### src/rtl/pipelined_addsub_if.sv
// pipelined_addsub_if: operand/result stream bundle for the pipelined adder/subtractor
interface pipelined_addsub_if #(
    parameter int WIDTH = 8
);
    logic             in_valid;
    logic             in_ready;
    logic [WIDTH-1:0] a;
    logic [WIDTH-1:0] b;
    logic             sub;
    logic             out_valid;
    logic             out_ready;
    logic [WIDTH-1:0] sum;
    logic             carry_out;
    logic             overflow;

    modport master (
        output in_valid, a, b, sub, out_ready,
        input  in_ready, out_valid, sum, carry_out, overflow
    );

    modport slave (
        input  in_valid, a, b, sub, out_ready,
        output in_ready, out_valid, sum, carry_out, overflow
    );
endinterface

### src/rtl/pipelined_addsub.sv
// pipelined_addsub: sliced, carry-pipelined two's-complement add/sub with valid/ready stream
module pipelined_addsub #(
    parameter int WIDTH  = 8,
    parameter int STAGES = 2
) (
    input logic               clk,
    input logic               rst,
    pipelined_addsub_if.slave io
);
    localparam int CH = WIDTH / STAGES;
    localparam int XL = WIDTH + CH;

    logic en;
    logic ovf_d;
    logic ovf_q;

    assign en          = !(io.out_valid && !io.out_ready);
    assign io.in_ready = en;

    genvar k;
    for (k = 0; k < STAGES; k++) begin : g_stage
        // Stage input word: {B' bits [WIDTH-1:LO], A/sum word}; bits below LO of the A/sum word already hold sum
        localparam int LO = k * CH;
        localparam int XW = 2 * WIDTH - LO;
        localparam int RW = XW - CH;
        logic [XW-1:0] x;
        logic          ci;
        logic          vi;
        logic          co;
        logic [CH-1:0] s;
        logic [RW-1:0] acc_d;
        logic [RW-1:0] acc_q;
        logic          carry_d;
        logic          carry_q;
        logic          valid_d;
        logic          valid_q;
        if (k == 0) begin : g_src
            assign x  = {io.b ^ {WIDTH{io.sub}}, io.a};
            assign ci = io.sub;
            assign vi = io.in_valid;
        end else begin : g_src
            assign x  = g_stage[k-1].acc_q;
            assign ci = g_stage[k-1].carry_q;
            assign vi = g_stage[k-1].valid_q;
        end
        // Add this slice, splice it into the A/sum word and drop the consumed B' slice
        always_comb begin
            {co, s}         = {1'b0, x[LO +: CH]} + {1'b0, x[WIDTH +: CH]} + {{CH{1'b0}}, ci};
            acc_d           = RW'({x[XW-1:WIDTH] >> CH, x[WIDTH-1:0]});
            acc_d[LO +: CH] = s;
            carry_d         = co;
            valid_d         = vi;
        end
        // Stage registers clear on reset and hold while the output is stalled
        always_ff @(posedge clk or posedge rst) begin
            if (rst) begin
                acc_q   <= '0;
                carry_q <= 1'b0;
                valid_q <= 1'b0;
            end else if (en) begin
                acc_q   <= acc_d;
                carry_q <= carry_d;
                valid_q <= valid_d;
            end
        end
    end

    // Signed overflow: A and B' agree in sign but the result sign differs from A
    always_comb begin
        ovf_d = (g_stage[STAGES-1].x[WIDTH-1] == g_stage[STAGES-1].x[XL-1]) &&
                (g_stage[STAGES-1].s[CH-1] != g_stage[STAGES-1].x[WIDTH-1]);
    end

    // Overflow flag registered alongside the final stage
    always_ff @(posedge clk or posedge rst) begin
        if (rst) begin
            ovf_q <= 1'b0;
        end else if (en) begin
            ovf_q <= ovf_d;
        end
    end

    assign io.out_valid = g_stage[STAGES-1].valid_q;
    assign io.sum       = g_stage[STAGES-1].acc_q;
    assign io.carry_out = g_stage[STAGES-1].carry_q;
    assign io.overflow  = ovf_q;
endmodule

### src/flat_wrapper.sv
// flat-port wrapper written by rule: the top's interface ports become plain ports
module pipelined_addsub_flat 
#(
    parameter int WIDTH  = 8,
    parameter int STAGES = 2
)
  (clk, rst, io_in_valid, io_a, io_b, io_sub, io_out_ready, io_in_ready, io_out_valid, io_sum, io_carry_out, io_overflow);
  pipelined_addsub_if #(.WIDTH(WIDTH)) io_i ();
  input logic clk;
  input logic rst;
  input wire logic [$bits(io_i.in_valid)-1:0] io_in_valid;
  input wire logic [$bits(io_i.a)-1:0] io_a;
  input wire logic [$bits(io_i.b)-1:0] io_b;
  input wire logic [$bits(io_i.sub)-1:0] io_sub;
  input wire logic [$bits(io_i.out_ready)-1:0] io_out_ready;
  output wire logic [$bits(io_i.in_ready)-1:0] io_in_ready;
  output wire logic [$bits(io_i.out_valid)-1:0] io_out_valid;
  output wire logic [$bits(io_i.sum)-1:0] io_sum;
  output wire logic [$bits(io_i.carry_out)-1:0] io_carry_out;
  output wire logic [$bits(io_i.overflow)-1:0] io_overflow;
  assign io_i.in_valid = io_in_valid;
  assign io_i.a = io_a;
  assign io_i.b = io_b;
  assign io_i.sub = io_sub;
  assign io_i.out_ready = io_out_ready;
  assign io_in_ready = io_i.in_ready;
  assign io_out_valid = io_i.out_valid;
  assign io_sum = io_i.sum;
  assign io_carry_out = io_i.carry_out;
  assign io_overflow = io_i.overflow;
  pipelined_addsub #(.WIDTH(WIDTH), .STAGES(STAGES)) u_core (.clk(clk), .rst(rst), .io(io_i));
endmodule
### config.mk
export PLATFORM = ihp-sg13g2
export DESIGN_NAME = pipelined_addsub_flat
export DESIGN_NICKNAME = d
export VERILOG_FILES = /design/src/rtl/pipelined_addsub_if.sv /design/src/rtl/pipelined_addsub.sv /design/src/flat_wrapper.sv
export SDC_FILE = /design/constraint.sdc
export NUM_CORES = 1
export LEC_CHECK = 0
export BUFFER_PORTS_ARGS = -buffer_cell sg13g2_buf_4
export CAP_MARGIN = 25
export CELL_PAD_IN_SITES_DETAIL_PLACEMENT = 1
export CELL_PAD_IN_SITES_GLOBAL_PLACEMENT = 1
export CORE_MARGIN = 20
export CORE_UTILIZATION = 49
export CTS_BUF_LIST = sg13g2_buf_8
export DETAILED_ROUTE_END_ITERATION = 10
export PLACE_DENSITY = 0.87
export SLEW_MARGIN = 20
export SYNTH_ARGS = -nofsm -noshare
export SYNTH_HDL_FRONTEND = slang
export SYNTH_SLANG_ARGS = --single-unit
### constraint.sdc
create_clock -name clk -period 1.75 [get_ports clk]
set_input_delay 0.35 -clock clk [delete_from_list [all_inputs] [get_ports clk]]
set_output_delay 0.35 -clock clk [all_outputs]
set_load 0.1 [all_outputs]
==> metrics.md, run 1 <==
| Metric | Value |
|---|---|
| Placer Congestion | `0.4917` |
| Timing-limited maximum frequency | `735.7 MHz` |
| Floorplan die height | `114.8 µm` |
| Final worst path period need | `1359 ps` |
| Leakage | `131.1 nW` |
| Final routed wire length divided by cell count | `24.13 µm` |
| Number of distinct library cells after synthesis | `26` |
| Top cell type by total area after synthesis | `dfrbpq_1` |
| Number of tap cells inserted | `0` |
| Final instance area | `3273 µm²` |
| Overall routing resource usage | `0.05591` |
| Path category of the worst min-delay check | `reg2reg` |
| Synthesized cell area | `2742 µm²` |
| Worst Setup Start Kind | `input port` |
| Pins over their fanout limit | `0` |
| Dpl cell area | `3139 µm²` |
| Number of antenna violations at the first check in global routing | `0` |
| DR WL Metal3 | `2050 µm` |
| Predominant post-synthesis flop cell | `dfrbpq_1` |
| Number of global-route vias before repair | `1301` |
| Post-cts sizing count | `0` |
| Hpwl dp | `4125 µm` |
| Tightest Pin Transition | `289.1 ps` |
| Yosys warning count | `1` |
| Nets in the synthesized netlist | `184` |
| Number of port buffers | `32` |
| Count of inserted antenna diode cells | `0` |
| Worst setup path category | `in2out` |
| Clock root buffer | `buf_8` |
| Remaining routing DRC violations | `0` |
| Most frequent cells after synthesis | `dfrbpq_1 (25), o21ai_1 (21), nand2_1 (20)` |
| Highest net fanout along the worst path | `8` |
| Syn Area/Cell | `16.82 µm²` |
| Post-synthesis sequential area ratio | `0.4467` |
| Synthesized instance count | `163` |
| Max_cap viols | `0` |
| Number of top-level pins | `33` |
| Via/cell ratio | `5.981` |
| Overall die area | `13180 µm²` |
| Normalized max-slew margin | `0.8847` |
| Final net count | `228` |
| Signal arrival time at the worst endpoint | `1010 ps` |
| Number of buffers on the longest clock path | `2` |
| Number of synthesized register bits | `25` |
| Fin Clk Skew | `0.7160 ps` |
| Number of buffers created by CTS | `5` |
| Fraction of post-synthesis cell area in the top cell type by area | `0.4467` |
| WL Metal2 | `2858 µm` |
| Post-route ant nets | `0` |
| Grt total ovfl | `0` |
| FP Rows | `19` |
| DR iter-0 viols | `74` |
| Clock slew at the register clock pins of the worst setup and hold paths | `30 ps` |
| Setup violations, final | `0` |
| Area of the core region | `5343 µm²` |
| Largest net degree at the start of global routing | `9` |
| Wire length of the first global-routing pass | `8179 µm` |
| Hold-fix buffers at CTS | `0` |
| Iteration count of the initial detailed-routing pass | `4` |
| Most instantiated library cell after synthesis | `dfrbpq_1` |
| Die X-Extent | `114.8 µm` |
| Hold violation count in the final report | `0` |
| Sum of negative setup slack | `0 ps` |
| Clock insertion delay at the later pin of the skew report | `140 ps` |
| Fraction of final layout cells with drive strength greater than 1 | `0.1827` |
| Number of H-tree levels | `2` |
| Initial cell density of the core | `0.5131` |
| CTS tree | `done` |
| Critical path capture point type | `output port` |
| Area added between synthesis and finish | `19.39%` |
| Portion of the clock cycle consumed by the worst path in the final layout | `0.7768` |
| Number of max-slew violations in the final report | `0` |
| Max IR drop VDD | `1.769 mV` |
| Clock Sink Count | `25` |
| Number of buffers added for setup after CTS | `0` |
| Power per Cell Area | `624.2 nW/µm²` |
| Total number of vias | `1244` |
| Worst hold slack across all endpoints | `286.8 ps` |
| Total wirelength of the detailed-routed design | `5020 µm` |
| Detail Route Metal4 WL | `111 µm` |
| Required time at the endpoint of the critical path | `1400 ps` |
| Setup repair after global routing missed its margin | `no` |
| Largest cells by area after synthesis | `dfrbpq_1 (45%), xnor2_1 (8.5%), o21ai_1 (6.9%), mux2_1 (6.6%), nand2_1 (5.3%)` |
| Status | `finished clean` |
[state kept, by name, indices dropped and copies added (netlist names)]
signal                  count
u_core.io.overflow          1
u_core.g_stage.carry_q      1
u_core.io.sum               8
u_core.io.out_valid         1
u_core.g_stage.valid_q      1
u_core.g_stage.acc_q       12
u_core.io.carry_out         1
[worst max-delay path, stage by stage]
cell     delay [ps]
buf_4            60
nor2b_1         230
inv_1           190
buf_4           180
[path summary, 6_finish.rpt]
path                                            startpoint                          to  slack (ps)  cells after the start
worst max-delay path                          io_out_ready                 io_in_ready         390                      4
worst min-delay path            u_core.g_stage[0].acc_q[0]  u_core.g_stage[0].acc_q[0]         290                      2
worst max register to register         u_core.io.out_valid  u_core.g_stage[0].acc_q[6]         630                      4
worst min register to register  u_core.g_stage[0].acc_q[0]  u_core.g_stage[0].acc_q[0]         290                      2
max in group asynchronous                              rst            u_core.io.sum[4]         900                      3
min in group asynchronous                              rst  u_core.g_stage[0].acc_q[2]         560                      2
[cells in the final DEF (no fill, tap or decap), drive strengths merged, types with 2 or more instances in the layout]
master   n
dfrbpq  25
inv      9
a221oi   3
xor2     6
xnor2   16
o21ai   21
nand2   20
mux2    10
nor2b    5
nand3b   3
a21oi    8
a22oi    3
nor2     8
or2      3
and2     2
buf     53
nor3     2
nand2b   6
nand3    3
[metrics by stage]
step                worst slack [ps]  utilization  power [mW]  cells
global route                   295.8       0.6126       2.120    208
global placement               440.9       0.5874       1.679    200
CTS                            362.5       0.6126       2.055    208
finish                         390.7       0.6126       2.043    208
detailed placement             369.8       0.5874       1.699    200
floorplan                      298.4            -       1.507    163
[metal layers]
layer   share of wire  vias up  global-route usage
Metal3           0.41       31             0.07751
Metal1              -      657                   -
Metal5              0        -                   0
Metal2           0.57      556              0.1564
Metal4          0.022        0                   0
[cells by family (layout without fill, tap and decap cells)]
group	after synthesis	after routing	synth area share
AND/OR/NAND/NOR	53	53	0.1635
multiplexers	10	10	0.06618
buffers and inverters	17	62	0.07876
XOR/XNOR	22	22	0.1165
flip-flops	25	25	0.4467
AO/OA/AOI/OAI	36	36	0.1284
[report_power, final]
group / internal, mW / total (mW) / switching [mW]
clock: 0.216 / 0.355 / 0.139
sequential: 0.947 / 1.01 / 0.0640
combinational: 0.224 / 0.677 / 0.453
[layout make-up]
type,instances,area [µm²]
fill,354,2070
timing repair buffer,48,580.6
clock inverter,3,16.33
sequential,25,1225
clock buffer,5,117.9
multi-input combinational,121,1301
inverter,6,32.66
Note: power is estimated with default switching activity, not from simulation.
==> run 2: changes to the inputs <==
CORE_UTILIZATION = 41   (was 49)
PLACE_DENSITY = 0.77   (was 0.87)
clock period = 1.1 ns   (was 1.75 ns; I/O delays follow)
==> metrics.md, run 2 (same netlist as run 1, synthesis figures left out) <==
| Metric | Value |
|---|---|
| Max_cap viols | `0 (unchanged)` |
| Length in cells of the worst reg-to-reg path | `6 (was 4)` |
| Critical R2R Capture | `u_core.io.sum[7] (was u_core.g_stage[0].acc_q[6])` |
| Leakage | `178.7 nW (was 131.1 nW)` |
| Worst min-delay path startpoint | `io_a[3] (was u_core.g_stage[0].acc_q[0])` |
| Number of H-tree levels | `2 (unchanged)` |
| Final worst path period need | `994.3 ps` |
| Worst Setup Start Kind | `flip-flop (was input port)` |
| Reg2Reg Launch Point | `u_core.g_stage[0].acc_q[8] (was u_core.io.out_valid)` |
| Critical path capture point type | `flip-flop (was output port)` |
| Status | `finished clean (unchanged)` |
| Worst hold slack across all endpoints | `260.0 ps (was 286.8 ps)` |
| Final net count | `231 (was 228)` |
| Grt total ovfl | `0 (unchanged)` |
| Fin Clk Skew | `1.590 ps (was 0.7160 ps)` |
| Floorplan die height | `121.8 µm (was 114.8 µm)` |
| Post-layout utilization of the core | `0.5376 (was 0.6126)` |
| Area added between synthesis and finish | `20.98% (was 19.39%)` |
| Via/cell ratio | `5.678 (was 5.981)` |
| Number of port buffers | `32 (unchanged)` |
| Leading cell types in the layout, fill and taps excluded | `buf_4 (32), dfrbpq_1 (24), o21ai_1 (21) (was buf_4 (32), dfrbpq_1 (25), o21ai_1 (21))` |
| Wire length of the first global-routing pass | `8157 µm (was 8179 µm)` |
| Total number of vias | `1198 (was 1244)` |
| Clock slew at the register clock pins of the worst setup and hold paths | `30 ps (about the same)` |
| Number of global-route vias before repair | `1339 (was 1301)` |
| Setup violations, final | `0 (unchanged)` |
| Number of tap cells inserted | `0 (unchanged)` |
| Cell count of the worst hold path | `3 (was 2)` |
| Pins over their fanout limit | `0 (unchanged)` |
| Sum of negative setup slack | `0 ps (unchanged)` |
| Worst setup path category | `reg2reg (was in2out)` |
| DR iter-0 viols | `53 (was 74)` |
| Overall routing resource usage | `0.05040 (was 0.05591)` |
| Layout filler cell count | `427 (was 354)` |
| Hold-fix buffers at CTS | `0 (unchanged)` |
| CTS tree | `done (unchanged)` |
| Die X-Extent | `121.8 µm (was 114.8 µm)` |
| Multi-input logic area | `1314 µm² (was 1301 µm²)` |
| Total wirelength of the detailed-routed design | `5030 µm (was 5020 µm)` |
| Max IR drop VDD | `12.67 mV (was 1.769 mV)` |
| Clock root buffer | `buf_8 (unchanged)` |
| Number of top-level pins | `33 (unchanged)` |
| Number of buffers created by CTS | `5 (unchanged)` |
| Area of the core region | `6169 µm² (was 5343 µm²)` |
| Number of buffers on the longest clock path | `2 (unchanged)` |
| Timing-limited maximum frequency | `1006 MHz` |
| DR WL Metal3 | `2172 µm (was 2050 µm)` |
| Power per Cell Area | `983.1 nW/µm² (was 624.2 nW/µm²)` |
| Fraction of final layout cells with drive strength greater than 1 | `0.2133 (was 0.1827)` |
| Worst-case register-to-register setup slack | `110 ps (was 630 ps)` |
| Most common cell after layout, fill and taps aside | `buf_4 (unchanged)` |
| Placer Congestion | `0.4851 (was 0.4917)` |
| Signal arrival time at the worst endpoint | `1010 ps (about the same)` |
| Worst-case hold path end point | `u_core.g_stage[0].carry_q (was u_core.g_stage[0].acc_q[0])` |
| Detail Route Metal4 WL | `41 µm (was 111 µm)` |
| Overall die area | `14830 µm² (was 13180 µm²)` |
| Remaining routing DRC violations | `0 (unchanged)` |
| Required time at the endpoint of the critical path | `1120 ps (was 1400 ps)` |
| Post-route ant nets | `0 (unchanged)` |
| Flip-flop count of the largest register, all copies and words added | `12 (unchanged)` |
| Largest register by flop count | `u_core.g_stage.acc_q (unchanged)` |
| FP Rows | `20 (was 19)` |
| Initial cell density of the core | `0.4444 (was 0.5131)` |
| Path category of the worst min-delay check | `in2reg (was reg2reg)` |
| Clock Sink Count | `25 (unchanged)` |
| Dpl cell area | `3170 µm² (was 3139 µm²)` |
| Number of antenna violations at the first check in global routing | `0 (unchanged)` |
| Highest net fanout along the worst path | `4 (was 8)` |
| Number of max-slew violations in the final report | `0 (unchanged)` |
| Hold violation count in the final report | `0 (unchanged)` |
| WL Metal2 | `2817 µm (was 2858 µm)` |
| Final instance area | `3317 µm² (was 3273 µm²)` |
| Hpwl dp | `4073 µm (was 4125 µm)` |
| Storage element area | `1227 µm² (was 1225 µm²)` |
| Iteration count of the initial detailed-routing pass | `4 (unchanged)` |
| Number of buffers added for setup after CTS | `0 (unchanged)` |
| Clock insertion delay at the later pin of the skew report | `140 ps (about the same)` |
| Largest net degree at the start of global routing | `9 (unchanged)` |
| Final routed wire length divided by cell count | `23.84 µm (was 24.13 µm)` |
| Count of inserted antenna diode cells | `0 (unchanged)` |
| Tightest Pin Transition | `239.8 ps (was 289.1 ps)` |
| Normalized max-slew margin | `0.9044 (was 0.8847)` |
| Portion of the clock cycle consumed by the worst path in the final layout | `0.9039` |
## run 2: cell count changes in the layout (fill, tap and decap cells not counted), sizes merged
cell / previous run / this run
buf: 53 / 56
## run 2: final cells by class
type / instances / share of cell area
clock inverters: 3 / 0.004923
multi-input cells: 121 / 0.3961
flip-flops and latches: 25 / 0.3698
clock buffers: 5 / 0.03556
repair buffers: 51 / 0.1838
inverters: 6 / 0.009847
## run 2: stage by stage
step	setup slack [ps]	power, mW	cells
floorplan	69.66	2.400	163
global placement	6.003	2.680	203
detailed placement	-21.53	2.710	203
CTS	93.20	3.288	211
global route	-5.290	3.394	211
finish	105.7	3.261	211
## run 2: how the worst max path moves through the flow
stage / start / end / cells past startpoint
after detailed placement: io_b[0] / u_core.g_stage[0].carry_q / 8
after CTS: u_core.g_stage[0].carry_q / u_core.io.overflow / 6
final: u_core.g_stage[0].acc_q[8] / u_core.io.sum[7] / 6
after floorplan: u_core.io.out_valid / u_core.io.sum[0] / 3
after global placement: io_b[0] / u_core.g_stage[0].carry_q / 8
after global routing: u_core.g_stage[0].acc_q[8] / u_core.io.sum[7] / 6
## run 2: report_power, final
group          total [mW]  internal (mW)  switching (mW)
Combinational        1.09          0.365           0.723
Clock               0.567          0.344           0.224
Sequential           1.61           1.51          0.0972
Total                3.26           2.22            1.04
## run 2: what timing repair did
item                                    CTS  global route
pin swaps                                 0             1
resized for setup                         1             1
endpoints found under the setup margin    1             2
## run 2: critical path, stage by stage (launching register included)
cell and delay (ps):
dfrbpq_1 200, a21oi_1 130, nor3_2 70, a21oi_1 130, a21oi_2 130, xnor2_1 120, o21ai_1 80
## run 2: per-layer routing
layer / up-vias / track usage / share of wire
Metal5: - / 0 / 0
Metal4: 0 / 0.001627 / 0.0082
Metal3: 10 / 0.07971 / 0.43
Metal2: 529 / 0.1259 / 0.56
Metal1: 659 / - / -
